==> src/rtl/gemm_pkg.sv <==
`default_nettype none
// ============================================================================
//  Module   : gemm_pkg
//  Purpose  : Shared constants and types for the GEMM operand loader slice.
//             Tile geometry, tag width and default latency/credit depth.
//  Revision : 1.0  initial release
// ============================================================================
package gemm_pkg;

  localparam int ELEM_W          = 32;  // operand element width
  localparam int DIM             = 2;   // tile is DIM x DIM
  localparam int TILE_ELEMS      = 8;   // A then B elements per issued tile
  localparam int TAG_W           = 8;   // tile sequence number width
  localparam int LAT             = 6;   // default downstream GEMM latency
  localparam int MAX_OUT_DEFAULT = 6;   // default outstanding-tile limit

  localparam int TILE_W = DIM * DIM * ELEM_W;     // one packed operand tile
  localparam int BEAT_W = $clog2(TILE_ELEMS);     // beat counter width
  localparam int OUT_W  = 4;                      // holds 0..15 outstanding

  typedef logic [BEAT_W-1:0] beat_t;

  localparam beat_t BEAT_LAST = beat_t'(TILE_ELEMS - 1);

endpackage
`default_nettype wire

==> src/rtl/gemm_valid_delay.sv <==
`default_nettype none
// ============================================================================
//  Module   : gemm_valid_delay
//  Purpose  : LAT-stage shift register carrying a valid flag and its tag.
//             out_valid/out_tag reproduce in_valid/in_tag exactly LAT cycles
//             later; a synchronous reset flushes every stage.
//  Ports    : clk, rst           - clock, synchronous active-high reset
//             in_valid, in_tag   - flag/tag entering the pipe
//             out_valid, out_tag - flag/tag leaving the pipe
//  Revision : 1.0  initial release
// ============================================================================
module gemm_valid_delay #(
  parameter int LAT   = 6,   // must be >= 1
  parameter int TAG_W = 8
) (
  input  logic             clk,
  input  logic             rst,
  input  logic             in_valid,
  input  logic [TAG_W-1:0] in_tag,
  output logic             out_valid,
  output logic [TAG_W-1:0] out_tag
);

  logic [LAT-1:0]   r_valid;
  logic [TAG_W-1:0] r_tag [LAT];

  always_ff @(posedge clk) begin
    if (rst) begin
      r_valid <= '0;
      for (int s = 0; s < LAT; s++) begin
        r_tag[s] <= '0;
      end
    end else begin
      r_valid[0] <= in_valid;
      r_tag[0]   <= in_tag;
      for (int s = 1; s < LAT; s++) begin
        r_valid[s] <= r_valid[s-1];
        r_tag[s]   <= r_tag[s-1];
      end
    end
  end

  assign out_valid = r_valid[LAT-1];
  assign out_tag   = r_tag[LAT-1];

endmodule
`default_nettype wire

==> src/rtl/gemm_operand_loader.sv <==
`default_nettype none
// ============================================================================
//  Module   : gemm_operand_loader
//  Purpose  : Collects an 8-element stream (A00,A01,A10,A11,B00,B01,B10,B11)
//             into 2x2 A/B tiles, issues each tile with a one-cycle
//             tile_valid pulse and an 8-bit sequence tag, limits the number
//             of uncredited tiles, and predicts when the GEMM result appears.
//  Ports    : clk, rst              - clock, synchronous active-high reset
//             in_data/in_valid/in_ready - element stream handshake
//             a, b                  - packed tiles, elem [i][j] at 32*(2i+j)
//             tile_valid, tile_id   - issue pulse and its sequence number
//             res_credit            - consumer drained one result
//             res_valid, res_tag    - GEMM result flag and its tile_id
//             err_credit            - sticky: credit with nothing outstanding
//  Revision : 1.0  initial release
// ============================================================================
module gemm_operand_loader
  import gemm_pkg::*;
#(
  parameter int LAT     = gemm_pkg::LAT,
  parameter int MAX_OUT = MAX_OUT_DEFAULT   // 1..15
) (
  input  logic              clk,
  input  logic              rst,
  input  logic [ELEM_W-1:0] in_data,
  input  logic              in_valid,
  output logic              in_ready,
  output logic [TILE_W-1:0] a,
  output logic [TILE_W-1:0] b,
  output logic              tile_valid,
  output logic [TAG_W-1:0]  tile_id,
  input  logic              res_credit,
  output logic              res_valid,
  output logic [TAG_W-1:0]  res_tag,
  output logic              err_credit
);

  localparam logic [OUT_W-1:0] c_max_out = OUT_W'(MAX_OUT);
  localparam int               c_half    = DIM * DIM;   // elements per operand

  beat_t             r_beat;
  logic [ELEM_W-1:0] r_stage [TILE_ELEMS-1];
  logic [OUT_W-1:0]  r_outstanding;
  logic [TAG_W-1:0]  r_next_id;

  logic w_last;
  logic w_accept;
  logic w_issue;
  logic w_credit_ok;
  logic w_credit_err;

  // Only the completing beat is held back by the credit limit, so a tile can
  // be staged while the consumer catches up.
  assign w_last       = (r_beat == BEAT_LAST);
  assign in_ready     = !rst && (!w_last || (r_outstanding < c_max_out));
  assign w_accept     = in_valid && in_ready;
  assign w_issue      = w_accept && w_last;
  assign w_credit_ok  = res_credit && (r_outstanding != '0);
  assign w_credit_err = res_credit && (r_outstanding == '0);

  // Staging for beats 0..6. No reset needed: every entry is rewritten before
  // the next issue, and w_accept is low while rst is high.
  always_ff @(posedge clk) begin
    for (int k = 0; k < TILE_ELEMS - 1; k++) begin
      if (w_accept && (r_beat == beat_t'(k))) begin
        r_stage[k] <= in_data;
      end
    end
  end

  always_ff @(posedge clk) begin
    if (rst) begin
      r_beat        <= '0;
      a             <= '0;
      b             <= '0;
      tile_valid    <= 1'b0;
      tile_id       <= '0;
      r_next_id     <= '0;
      r_outstanding <= '0;
      err_credit    <= 1'b0;
    end else begin
      tile_valid <= w_issue;

      // Beat counter wraps 7 -> 0 on issue, so beat 0 of the next tile can be
      // accepted in the issue cycle.
      if (w_accept) begin
        r_beat <= r_beat + 1'b1;
      end

      // Beat 7 bypasses staging straight into the top B element.
      if (w_issue) begin
        for (int e = 0; e < c_half; e++) begin
          a[ELEM_W*e +: ELEM_W] <= r_stage[e];
          if (e == c_half - 1) begin
            b[ELEM_W*e +: ELEM_W] <= in_data;
          end else begin
            b[ELEM_W*e +: ELEM_W] <= r_stage[c_half + e];
          end
        end
        tile_id   <= r_next_id;
        r_next_id <= r_next_id + 1'b1;
      end

      // A credit with nothing outstanding is dropped (never underflows).
      if (w_issue && !w_credit_ok) begin
        r_outstanding <= r_outstanding + 1'b1;
      end else if (!w_issue && w_credit_ok) begin
        r_outstanding <= r_outstanding - 1'b1;
      end

      if (w_credit_err) begin
        err_credit <= 1'b1;
      end
    end
  end

  // tile_valid is registered, so LAT stages after it give result timing.
  gemm_valid_delay #(
    .LAT   (LAT),
    .TAG_W (TAG_W)
  ) u_res_delay (
    .clk       (clk),
    .rst       (rst),
    .in_valid  (tile_valid),
    .in_tag    (tile_id),
    .out_valid (res_valid),
    .out_tag   (res_tag)
  );

endmodule
`default_nettype wire

==> config.mk <==
export PLATFORM = ihp-sg13g2
export DESIGN_NAME = gemm_operand_loader
export DESIGN_NICKNAME = d
export VERILOG_FILES = /design/src/rtl/gemm_pkg.sv /design/src/rtl/gemm_valid_delay.sv /design/src/rtl/gemm_operand_loader.sv
export SDC_FILE = /design/constraint.sdc
export NUM_CORES = 1
export LEC_CHECK = 0
export ABC_AREA = 1
export BUFFER_PORTS_ARGS = -buffer_cell sg13g2_buf_1
export CAP_MARGIN = 20
export CORE_UTILIZATION = 31
export CTS_CLUSTER_SIZE = 5
export DETAILED_ROUTE_END_ITERATION = 8
export GPL_TIMING_DRIVEN = 0
export MAX_ROUTING_LAYER = Metal4
export PLACE_DENSITY_LB_ADDON = 0.25
export SKIP_LAST_GASP = 1
export SLEW_MARGIN = 15
export SYNTH_ARGS = -nofsm -noshare
export SYNTH_HDL_FRONTEND = slang
export SYNTH_SLANG_ARGS = --single-unit
==> constraint.sdc <==
create_clock -name clk -period 1.3 [get_ports clk]
set_input_delay 0.26 -clock clk [delete_from_list [all_inputs] [get_ports clk]]
set_output_delay 0.26 -clock clk [all_outputs]
set_load 0.01 [all_outputs]
# Yosys cells after proc, flatten, opt, wreduce, memory -nomap -nowiden
# Memories as Yosys holds them, arrays and structs flattened. A register that Yosys moved wholly into a read port is not among the register bits.
# Cells that the tools add are included.
[word_totals]
ff_bits = 159
ramBits = 272
inputBits = 36
out_inout_bits = 276
elab_cells = 100
mem_count = 2
[memory_table]
columns = ["name", "words", "width", "rd", "rd_ports_with_merged_regs", "wr", "line", "source"]
rows = [
  ["r_stage", 7, 32, 7, 7, 1, "gemm_operand_loader.sv:42", "logic [ELEM_W-1:0] r_stage [TILE_ELEMS-1];"],
  ["u_res_delay.r_tag", 6, 8, 6, 0, 6, "gemm_valid_delay.sv:25", "logic [TAG_W-1:0] r_tag [LAT];"],
]
[classes]
add_sub_neg = 4
magnitude_cmp = 1
n_eq_ne = 7
mux = 43
bitwise_logic = 6
reduce_logical = 29
[ops]
columns = ["cell", "n"]
rows = [
  ["32-bit 2-to-1 mux", 6],
  ["32-bit OR reduction", 6],
  ["8-bit 2-to-1 mux", 6],
  ["1-bit 2-to-1 mux", 23],
  ["3-bit 2-to-1 mux", 6],
  ["1-bit logical AND", 14],
  ["3-bit equality test, second input constant", 4],
  ["8-bit by 1-bit adder with 8-bit output, second input constant", 1],
  ["4-bit 2-to-1 mux", 2],
  ["3-bit by 2-bit equality test with 1-bit output, second input constant", 2],
  ["1-bit OR", 6],
  ["4-bit by 1-bit adder with 4-bit output, second input constant", 1],
  ["1-bit logical NOT", 4],
  ["4-bit logical NOT", 1],
  ["4-bit by 3-bit < comparator with 1-bit output, second input constant", 1],
  ["4-bit nonzero test", 1],
  ["4-bit by 1-bit subtractor with 4-bit output, second input constant", 1],
  ["3-bit by 1-bit adder with 3-bit output, second input constant", 1],
  ["3-bit by 1-bit equality test with 1-bit output, second input constant", 1],
  ["3-bit logical NOT", 1],
  ["2-bit nonzero test", 1],
  ["1-bit logical OR", 1],
]

# Logic depth before layout (Yosys ltp)
# Gate-level depths: netlist of run 1.
[logic_depth]
ltp_word = 15
ltp_mapped = 10
mapped_depth_nobuf = 9

# Cells and area by module
# Synthesis of run 1 repeated with hierarchy kept, for this count alone.
[unflattened]
cells_unflattened = 2172
area_unflattened_um2 = 40767.8
[by_module_without_submodules]
columns = ["mod", "n_inst", "cells_each", "area_per_inst_um2", "seq_area_each_um2"]
rows = [
  ["gemm_operand_loader", 1, 1995, 36917.6, 24739.3],
  ["gemm_valid_delay", 1, 177, 3850.2, 2645.4],
]

# Worst setup path after synthesis of run 1
# OpenSTA, ideal clock, no wires.
[synth_timing]
kind = "in2reg"
from = "in rst"
to = "reg r_outstanding[1]"
setup_time_ns = 0.124
arrival_ns = 1.047
t_required_ns = 1.176
slack_ns = 0.129
path_stages = 9
n_path_buf = 2
cell_sequence = "inv_1 > buf_2 > nand4_1 > buf_4 > nor2b_2 > nand2_1 > nor2b_1 > xnor2_1 > a21oi_1"
[synth_between]
elab_chain_cells = 7
word_cells_on_any_way = 9
classes_between = "mux (1); reduce/logical (8)"
[synth_rtl]
columns = ["item", "line", "source"]
rows = [
  ["start, declared", "gemm_operand_loader.sv:24", "input logic rst,"],
  ["1-bit logical NOT", "gemm_operand_loader.sv:55", "assign in_ready = !rst && (!w_last || (r_outstanding < c_max_out));"],
  ["1-bit logical AND", "gemm_operand_loader.sv:55", ""],
  ["1-bit logical AND", "gemm_operand_loader.sv:56", "assign w_accept = in_valid && in_ready;"],
  ["1-bit logical AND", "gemm_operand_loader.sv:57", "assign w_issue = w_accept && w_last;"],
  ["1-bit logical NOT", "gemm_operand_loader.sv:107", "end else if (!w_issue && w_credit_ok) begin"],
  ["1-bit logical AND", "gemm_operand_loader.sv:107", ""],
  ["2-bit nonzero test (no line)", "n/a", ""],
  ["end signal, assigned", "gemm_operand_loader.sv:106", "r_outstanding <= r_outstanding + 1'b1;"],
  ["end signal, assigned", "gemm_operand_loader.sv:108", "r_outstanding <= r_outstanding - 1'b1;"],
  ["end, declared", "gemm_operand_loader.sv:43", "logic [OUT_W-1:0] r_outstanding;"],
]
# Several ways; a longest one is shown, not always the timed one.
# A chain may end at the register's enable or synchronous reset.

# Worst setup path in the final report of run 1
[layout_timing]
from = "reg r_beat[0]"
to = "mem r_stage[0][21]"
[layout_between]
elab_chain_cells = 15
word_cells_on_any_way = 56
classes_between = "eq/ne (7); mux (31); reduce/logical (18)"
[layout_rtl]
columns = ["item", "line", "source"]
rows = [
  ["start, declared", "gemm_operand_loader.sv:41", "beat_t r_beat;"],
  ["start signal, assigned", "gemm_operand_loader.sv:87", "r_beat <= r_beat + 1'b1;"],
  ["3-bit equality test", "gemm_operand_loader.sv:54", "assign w_last = (r_beat == BEAT_LAST);"],
  ["1-bit logical NOT", "gemm_operand_loader.sv:55", ""],
  ["1-bit logical OR", "gemm_operand_loader.sv:55", ""],
  ["1-bit logical AND", "gemm_operand_loader.sv:55", ""],
  ["1-bit logical AND", "gemm_operand_loader.sv:56", ""],
  ["1-bit logical AND", "gemm_operand_loader.sv:65", "if (w_accept && (r_beat == beat_t'(k))) begin"],
  ["1-bit 2-to-1 mux", "gemm_operand_loader.sv:65", ""],
  ["1-bit 2-to-1 mux (not written as such)", "gemm_operand_loader.sv:66", "r_stage[k] <= in_data;"],
  ["32-bit OR reduction (no line)", "n/a", ""],
  ["3-bit 2-to-1 mux (no line) / 1-bit 2-to-1 mux (equally long branches) (6 in series)", "n/a", ""],
  ["end, declared", "gemm_operand_loader.sv:42", ""],
]
# Several ways; a longest one is shown, not always the timed one.

==> reports/metrics.cfg, run 1 <==
[placement]
place_area_um2=47200
dp.cells=3120
place.port_buffers=311
hpwl_mm=85.3
place.gp.congestion=0.650

[logic_synthesis]
yosys_warnings=3
synthFlopType=dfrbpq_1
synth-seq-area-share_pct=68.7
synth_top_area_share_pct=68.7
ys_types=27
syn-cell-area_um2=39800
ys_seq_elements=559
avgSynthCellArea_um2=18.9
synth.area.top_cells=dfrbpq_1 69%, o21ai_1 11%, a21oi_1 6.2%, nand2_1 4.6%, inv_1 3.8%
synth_top_area_cell=dfrbpq_1
synth_cells=2106

[setup_path]
path_common_cell=nand2_2
r2r_cells=14
crit_path_top_delay_cell=dfrbpq_2
crit_arrival_ps=1690
worst_setup_path_start_kind=flip-flop
cp_cell_sequence=nand2_2 -> nor2b_2 -> buf_2 -> a21oi_2 -> nand2_2 -> nor2_2 -> buf_2 -> nand2_2 -> buf_8 -> buf_16 -> buf_8 -> buf_16 -> nand2_1 -> o21ai_1
cp_slowest_stage_delay_ps=180
worstPathMaxFanout=8
worstSetupPathType=reg2reg
endpoint_kind=flip-flop
critPathRequiredTime_ps=1500

[floorplanning]
rows=94
core-area_um2=127000
io_pins=312
die_w_um=393
die-area_um2=155000
die_y_um=393
start_util_pct=31.3
taps=0

[grt]
grt_pass1_vias=18300
grt_pass1_wl_mm=156
gr-usage-all-layers_pct=12.9
grt_max_degree=17
antenna_found_initial=2
grt_overflow=0

[timing]
setup_tns_ps=-40270
finalSetupViolations=480
finalHoldViolCount=0
drv_fanout=1
min_period_over_period_pct=115
skew_ps=16.3
max_freq_mhz=668
maxSlewViolCount=0
rsz0062_at_grt=true
slew_headroom_pct=78.2
period_minus_slack_ps=1500
tightestPinTransition_ps=546
setup_slack_ps=-196

[power]
p_int_mw=39.5
pwr-share-seq_pct=52.7
p_leak_nw=4530
pwr-share-clk_pct=43.6
power_switching_share_pct=16.3
power_density_nw_per_um2=737
switchingPower_mw=7.69
p_comb_share_pct=3.7
vdd_drop_max_v=0.0114

[drt]
drcViolationCount=0
ant_nets=0
top_layer_used=Metal4
route.metal3.wl_mm=51.6
vias=18000
finalWirelength_mm=116
wl_metal2_mm=62.1
via_per_inst=5.28
drt-initial-drc-count=966
dr.pass1.iters=5
wl_metal4_mm=2.25
wl_per_cell_um=34.1

[run]
max_cap_violations=0

[layout]
syn2layout_area_growth_pct=60.6
final_common_cell=tiehi
drive_gt1_share_pct=19.4
fin_nets=3439
final_cells=3403
design_area_um2=64000
mostFrequentLayoutCells=559 x tiehi, 555 x dfrbpq_1, 491 x o21ai_1, 451 x buf_1, 335 x buf_16

[cts]
cts.path.max_buffers=3
htree_levels=4
cts_made_buffers=129
postCtsHoldBufs=0
clk_latency_ps=360
clock_sinks=559
clkSlewWorstSetupHoldPaths_ps=20
cts_tree=built
root_buffer=buf_16

[worst_hold_path]
worstHoldPathType=in2reg
whs_path_depth=3

[status]
status=complete, but fails checks
violations=max-fanout violations, negative setup slack

## power by group through the flow
stage	clock (mW)	sequential, mW	combinational, mW
after CTS	20.6	24.8	1.57
after detailed placement	0	25.0	1.35
after floorplan	0	24.9	0.900
final	20.6	24.9	1.74
after global placement	0	25.0	1.28
after global routing	21.4	24.9	1.95
## timing repair
item | in CTS | in global routing
setup buffers | 81 | 104
setup endpoints to repair | 500 | 490
gates resized for setup | 538 | 527
pin swaps | 36 | 106
## stage by stage
stage | utilization (%) | hold slack (ps) | power, mW | setup WS [ps]
6_report | 50.3 | 107 | 47.2 | -196
5_1_grt | 50.3 | 73.9 | 48.2 | -257
4_1_cts | 45.2 | 51.1 | 47.0 | -106
3_5_place_dp | 37.1 | 248 | 26.3 | -1490
3_3_place_gp | 36.3 | 248 | 26.3 | -763
2_1_floorplan | - | 246 | 25.8 | 129
## state kept, by name, summed over array words and instances, names as in the netlist
name,flops
r_next_id,8
r_stage,224
a,128
r_outstanding,4
tile_valid,1
u_res_delay.r_tag,48
tile_id,8
r_beat,3
b,128
u_res_delay.r_valid,6
err_credit,1
## kinds of logic after synthesis
kind of cell	count (synthesis)	synth area share, %
compound gates	767	17.5
flops	559	68.7
buf+inv	434	6.99
simple gates	342	6.64
xor+xnor	3	0.109
other cells	1	0.0182
## final timing paths
| path | from | endpoint | slack [ps] |
|---|---|---|---|
| setup / recovery | r_beat[0]$_SDFFE_PP0P_ | r_stage[0][21]$_DFFE_PP_ | -200 |
| hold / removal | res_credit | err_credit$_SDFFE_PP0P_ | 110 |
| setup reg to reg | r_beat[0]$_SDFFE_PP0P_ | r_stage[0][21]$_DFFE_PP_ | -200 |
| hold reg to reg | u_res_delay.r_tag[0][16]$_SDFF_PP0_ | u_res_delay.r_tag[0][24]$_SDFF_PP0_ | 250 |
## Yosys cell counts, types with 3 or more instances
library cell  instances
o21ai_1             491
dfrbpq_1            559
buf_4                 5
inv_1               279
nor2_1               22
buf_2                58
nand2b_1              3
nor2b_1              50
nor3_1                5
buf_1                91
nand2_1             250
a21oi_1             273
## metal layers
layer | track usage [%] | vias to the layer above
Metal1 | - | 9411
Metal5 | - | -
Metal3 | 15.6 | 260
Metal2 | 22.5 | 8287
Metal4 | 0.0948 | 0
## critical path: cells and delay by family, from the launching register on
kind,cells,cell delay [ps]
buffers and inverters,6,540
AND/OR/NAND/NOR,6,470
flip-flops,1,180
AO/OA/AOI/OAI,2,150
## layout make-up
cell class,instances,area [um2]
Antenna cell,1,5.44
Buffer,146,4290
Clock buffer,129,5850
Clock inverter,1,5.44
Fill cell,6933,63200
Inverter,280,1560
Multi-Input combinational cell,1112,10600
Sequential cell,559,27400
Tie cell,559,4060
Timing Repair Buffer,616,10300
Power figures use the tool's default switching activity.
==> run 2, diff against run 1 <==
CTS_BUF_LIST = sg13g2_buf_8 sg13g2_buf_16   (was unset)
SKIP_LAST_GASP = unset   (was 1)
==> run 2 against run 1 <==
Effect of this change:
- the flow still finishes with violations (max-fanout violations, negative setup slack)
- via count down 0.98%
- worst setup slack better by 40 ps
- critical path depth unchanged
- critical path type is now in2reg
- highest routed layer unchanged
==> reports/metrics.cfg, run 2 (same netlist as run 1, synthesis figures left out) <==
[setup_path]
endpoint_kind=flip-flop
critPathRequiredTime_ps=1530  ; +30 ps
crit_arrival_ps=1680  ; about the same
timing.rr.start=r_beat[1]$_SDFFE_PP0P_
worst_setup_path_start_kind=primary input
worstPathMaxFanout=8  ; unchanged
worstSetupPathType=in2reg
cp-startpoint=rst

[timing]
whs_ps=105  ; -2.61 ps
slew_headroom_pct=78.3  ; +0.083 points
period_minus_slack_ps=1460  ; -40.5 ps
tightestPinTransition_ps=544  ; -2.08 ps
setup_slack_ps=-156  ; +40.5 ps
max_freq_mhz=687  ; +2.8%
min_period_over_period_pct=112  ; -3.1 points
finalHoldViolCount=0  ; unchanged
skew_ps=13.7  ; -2.64 ps
finalSetupViolations=482  ; +0.42%
drv_fanout=1  ; unchanged
maxSlewViolCount=0  ; unchanged
rsz0062_at_grt=true

[power]
power_switching_share_pct=16.2  ; -0.093 points
pwr-share-seq_pct=52.8  ; about the same
p_comb_share_pct=3.6  ; about the same
pwr-share-clk_pct=43.6  ; about the same
vdd_drop_max_v=0.0176  ; +55%
p_leak_nw=4610  ; +1.8%
p_int_mw=39.5  ; about the same
switchingPower_mw=7.64  ; -0.69%
power_density_nw_per_um2=764  ; +3.7%

[floorplanning]
io_pins=312  ; unchanged
die_w_um=393  ; unchanged
die_y_um=393  ; unchanged
start_util_pct=31.3  ; unchanged
taps=0  ; unchanged
core-area_um2=127000  ; unchanged
rows=94  ; unchanged
die-area_um2=155000  ; unchanged

[cts]
cts_made_buffers=129  ; unchanged
root_buffer=buf_16
clk_latency_ps=360  ; about the same
clkSlewWorstSetupHoldPaths_ps=20  ; about the same
clock_sinks=559  ; unchanged
cts.path.max_buffers=3  ; unchanged
htree_levels=4  ; unchanged
postCtsHoldBufs=0  ; unchanged
cts_tree=built

[grt]
grt_overflow=0  ; unchanged
grt_max_degree=17  ; unchanged
gr-usage-all-layers_pct=12.9  ; about the same
grtUsagemetal3_pct=15.6  ; about the same
grt_pass1_vias=18300  ; +0.049%
antenna_found_initial=0  ; -2
grt_busiest_layer=Metal2
use_metal2_pct=22.4  ; about the same
use_metal4_pct=0.114  ; +0.019 points
grt_pass1_wl_mm=156  ; about the same

[placement]
place.port_buffers=311  ; unchanged
hpwl_mm=85.3  ; unchanged
dp.cells=3120  ; unchanged
place.gp.congestion=0.650  ; unchanged

[drt]
wl_metal2_mm=61.4  ; -1.2%
dr.pass1.iters=4  ; -1
route.metal3.wl_mm=51.1  ; -0.95%
finalWirelength_mm=114  ; -1.3%
drcViolationCount=0  ; unchanged
wl_per_cell_um=33.9  ; -0.48%
vias=17800  ; -0.98%
ant_nets=0  ; unchanged
drt-initial-drc-count=941  ; -2.6%
via_per_inst=5.27  ; -0.19%
wl_metal4_mm=2.01  ; -11%

[layout]
syn2layout_area_growth_pct=54.8
largest-register=r_stage
num-fill-cells=7123  ; +2.7%
top_regs=r_stage: 224 flops, a: 128 flops, b: 128 flops
largest_reg_flops=224  ; unchanged
seqCellArea_um2=27400  ; unchanged
drive_gt1_share_pct=16.7  ; -2.7 points
fin_nets=3413  ; -0.76%
multiInputGateArea_um2=10200  ; -3.3%
final_cells=3376  ; -0.79%
antenna_cells=0  ; -1
final_common_cell=tiehi
mostFrequentLayoutCells=559 x tiehi, 555 x dfrbpq_1, 491 x o21ai_1, 451 x buf_1, 286 x buf_16

[worst_hold_path]
hp-start=res_credit
worstHoldPathType=in2reg

[status]
status=complete, but fails checks
violations=max-fanout violations, negative setup slack

[run]
max_cap_violations=0  ; unchanged

run 2: changes by cell type in the layout (fill, tap and decap cells not counted), sizes merged:
cell / before / now
antennanp: 1 / 0
buf: 891 / 865
run 2: repair_timing:
| action | 4_1_cts | 5_1_grt |
|---|---|---|
| resized for setup | 552 | 310 |
| cloned | 0 | 0 |
| setup endpoints to repair | 500 | 491 |
| setup buffers | 81 | 73 |
| pin swaps | 36 | 50 |
run 2: cell type report:
class | instances | area share, %
inverters | 280 | 2.49
tie cells | 559 | 6.58
plain buffers | 148 | 6.24
clock buffers | 129 | 9.49
multi-input cells | 1112 | 16.6
flip-flops and latches | 559 | 44.4
clock inverters | 1 | 0.00883
repair buffers | 588 | 14.2
run 2: power groups by stage:
stage	registers (mW)	logic (mW)	clock network (mW)
after CTS	24.8	1.58	20.6
after detailed placement	25.0	1.35	0
after floorplan	24.9	0.900	0
after global placement	25.0	1.28	0
final	24.9	1.71	20.5
after global routing	24.9	1.92	21.4
run 2: path summary, 6_finish.rpt:
path,endpoint,slack [ps],cells after the start
worst max-delay path,b[32]$_SDFFE_PP0P_,-160,14
worst min-delay path,err_credit$_SDFFE_PP0P_,100,3
worst max register to register,r_stage[3][16]$_DFFE_PP_,-150,14
worst min register to register,u_res_delay.r_tag[0][24]$_SDFF_PP0_,250,1
run 2: per-layer routing:
| layer | vias up | part of all wire [%] |
|---|---|---|
| Metal4 | 0 | 1.8 |
| Metal1 | 9354 | - |
| Metal3 | 266 | 45 |
| Metal5 | - | 0 |
| Metal2 | 8162 | 54 |
run 2: critical path, cell delays in order:
cell     delay (ps)
buf_1            70
inv_1            30
buf_2            90
buf_2           200
nand4_1         190
buf_4           140
buf_16           90
buf_16           80
buf_16           70
buf_8            70
buf_16           70
buf_16           70
o21ai_1         160
a21oi_1          70
run 2: stage by stage:
step	util, %	worst slack, ps	TNS (ps)	cell area (um2)	power [mW]
floorplan	-	129	0	43900	25.8
global placement	36.3	-763	-200500	46100	26.3
detailed placement	37.1	-1490	-484990	47200	26.3
CTS	45.3	-106	-13540	57700	47.1
global route	48.5	-259	-81300	61700	48.2
finish	48.5	-156	-37730	61700	47.1
==> run 3, diff against run 2 <==
CELL_PAD_IN_SITES_DETAIL_PLACEMENT = 1   (was unset)
CELL_PAD_IN_SITES_GLOBAL_PLACEMENT = 2   (was unset)
REMOVE_ABC_BUFFERS = 1   (was unset)
==> run 3 against run 2 <==
Effect of this change:
- critical path depth grew 4
- the run still ends with max-fanout violations, negative setup slack unresolved
- routed wire length shrank 8.8%
- non-clock buffer count shrank 30
==> reports/metrics.cfg, run 3 (same netlist as run 1, synthesis figures left out) <==
[status]
status=complete, but fails checks
violations=max-fanout violations, negative setup slack

[power]
p_leak_nw=4350  ; -5.6%
pwr-share-clk_pct=43.7  ; about the same
power_density_nw_per_um2=761  ; -0.45%
p_int_mw=39.4  ; -0.12%
p_comb_share_pct=3.3  ; -0.3 points
power_switching_share_pct=15.8  ; -0.40 points
vdd_drop_max_v=0.0218  ; +24%
switchingPower_mw=7.41  ; -3.1%
pwr-share-seq_pct=53.0  ; +0.2 points

[floorplanning]
rows=94  ; unchanged
taps=0  ; unchanged
io_pins=312  ; unchanged
die-area_um2=155000  ; unchanged
die_y_um=393  ; unchanged
start_util_pct=31.3  ; unchanged
die_w_um=393  ; unchanged
core-area_um2=127000  ; unchanged

[setup_path]
worstPathMaxFanout=8  ; unchanged
worst_setup_path_start_kind=primary input
critPathRequiredTime_ps=1520  ; about the same
r2r_slack_ps=-220  ; -70 ps
crit_arrival_ps=1790  ; +110 ps
critPathCapture=r_outstanding[2]$_SDFFE_PP0P_
endpoint_kind=flip-flop
r2r-end=r_outstanding[2]$_SDFFE_PP0P_
cp-startpoint=rst
worstSetupPathType=in2reg
r2r_cells=12  ; -2
timing.rr.start=r_beat[1]$_SDFFE_PP0P_

[timing]
min_period_over_period_pct=121  ; +8.7 points
setup_slack_ps=-268  ; -113 ps
rsz0062_at_grt=true
maxSlewViolCount=0  ; unchanged
skew_ps=9.43  ; -4.23 ps
finalSetupViolations=402  ; -17%
tightestPinTransition_ps=265  ; -278 ps
period_minus_slack_ps=1570  ; +113 ps
finalHoldViolCount=0  ; unchanged
max_freq_mhz=638  ; -7.2%
slew_headroom_pct=89.4  ; +11 points
drv_fanout=1  ; unchanged
whs_ps=112  ; +6.89 ps
setup_tns_ps=-30780  ; +6950 ps

[placement]
place.port_buffers=311  ; unchanged
hpwl_mm=75.4  ; -12%
place.gp.congestion=0.638  ; -1.8%

[layout]
postLayoutCoreUtil_pct=48.4  ; -0.070 points
largest_reg_flops=224  ; unchanged
mostFrequentLayoutCells=559 x tiehi, 553 x dfrbpq_1, 491 x o21ai_1, 437 x buf_1, 304 x buf_16
top_regs=r_stage: 224 flops, a: 128 flops, b: 128 flops
final_common_cell=tiehi
syn2layout_area_growth_pct=54.6
fin_nets=3383  ; -0.88%
antenna_cells=0  ; unchanged
drive_gt1_share_pct=14.6  ; -2.1 points
largest-register=r_stage

[cts]
cts.path.max_buffers=3  ; unchanged
root_buffer=buf_16
cts_tree=built
clk_latency_ps=350  ; about the same
htree_levels=4  ; unchanged
clock_sinks=559  ; unchanged
postCtsHoldBufs=0  ; unchanged
clkSlewWorstSetupHoldPaths_ps=20  ; about the same
cts_made_buffers=129  ; unchanged

[drt]
wl_metal4_mm=1.36  ; -32%
finalWirelength_mm=104  ; -8.8%
vias=17600  ; -1.1%
via_per_inst=5.25  ; -0.24%
wl_per_cell_um=31.2  ; -8.0%
dr.pass1.iters=4  ; unchanged
drt-initial-drc-count=660  ; -30%
route.metal3.wl_mm=44.9  ; -12%
wl_metal2_mm=58.1  ; -5.3%
ant_nets=0  ; unchanged
drcViolationCount=0  ; unchanged

[worst_hold_path]
worstHoldPathType=in2reg
whs_path_depth=3  ; unchanged

[grt]
grt_overflow=0  ; unchanged
gr-usage-all-layers_pct=11.6  ; -1.4 points
grt_pass1_wl_mm=146  ; -6.4%
antenna_found_initial=0  ; unchanged
grt_pass1_vias=18400  ; +0.66%
grt_max_degree=17  ; unchanged

[run]
max_cap_violations=0  ; unchanged

==> run 3: cell count changes in the layout (fill, tap and decap cells not counted), moves of 4 or more <==
cell	previous run	this run
a21oi_1	241	263
a21oi_2	34	12
buf_1	451	437
buf_16	286	304
buf_2	38	25
buf_4	28	24
buf_8	62	45
nand2_1	153	199
nand2_2	98	52
==> run 3: power groups by stage <==
stage / Sequential [mW] / Clock (mW) / Combinational [mW]
global route: 24.9 / 21.4 / 1.75
finish: 24.8 / 20.5 / 1.53
detailed placement: 25.0 / 0 / 1.22
floorplan: 24.9 / 0 / 1.04
CTS: 24.8 / 20.7 / 1.38
global placement: 24.9 / 0 / 1.53
==> run 3: worst min path at each step <==
stage,startpoint,to,slack (ps)
floorplan,u_res_delay.r_tag[0][2]$_SDFF_PP0_,u_res_delay.r_tag[0][10]$_SDFF_PP0_,240
global placement,u_res_delay.r_tag[0][27]$_SDFF_PP0_,u_res_delay.r_tag[0][35]$_SDFF_PP0_,250
detailed placement,u_res_delay.r_tag[0][2]$_SDFF_PP0_,u_res_delay.r_tag[0][10]$_SDFF_PP0_,250
CTS,res_credit,err_credit$_SDFFE_PP0P_,30
global route,res_credit,err_credit$_SDFFE_PP0P_,40
finish,res_credit,err_credit$_SDFFE_PP0P_,110
==> run 3: per-stage QoR <==
step / std cells / instance area, um2 / worst slack (ps) / power [mW]
finish: 3346 / 61600 / -268 / 46.8
detailed placement: 3047 / 46500 / -3070 / 26.2
global placement: 2821 / 44900 / -40960 / 26.5
global route: 3346 / 61600 / -335 / 48.1
floorplan: 2510 / 42600 / -20010 / 25.9
CTS: 3227 / 56300 / -248 / 46.9
==> run 3: area by class of cell <==
type / instances / area [um2]
Clock inverter: 1 / 5.44
Fill cell: 8050 / 65700
Multi-Input combinational cell: 1112 / 9940
Timing Repair Buffer: 706 / 12700
Tie cell: 559 / 4060
Clock buffer: 129 / 5850
Sequential cell: 559 / 27400
Inverter: 280 / 1570
==> run 3: what timing repair did <==
action,4_1_cts,5_1_grt
pin swaps,29,81
setup buffers,52,131
resized for setup,472,399
hold endpoints to repair,0,0
setup endpoints to repair,504,496
==> run 3: routing by layer <==
metal	vias up	share of wire, %	global-route usage, %
Metal4	0	1.3	0.0948
Metal3	147	43	13.4
Metal2	8120	56	20.7
Metal5	-	0	-
Metal1	9315	-	-
==> run 3: critical path, cell delays in order <==
cell and delay, ps:
buf_16 60, buf_16 70, buf_16 70, buf_16 70, inv_8 30, buf_16 70
buf_16 60, buf_16 60, nand4_1 100, buf_4 140, buf_16 100, buf_8 70
buf_16 80, buf_16 80, nor2b_2 130, nand3_1 140, and3_1 120, nor3_2 80
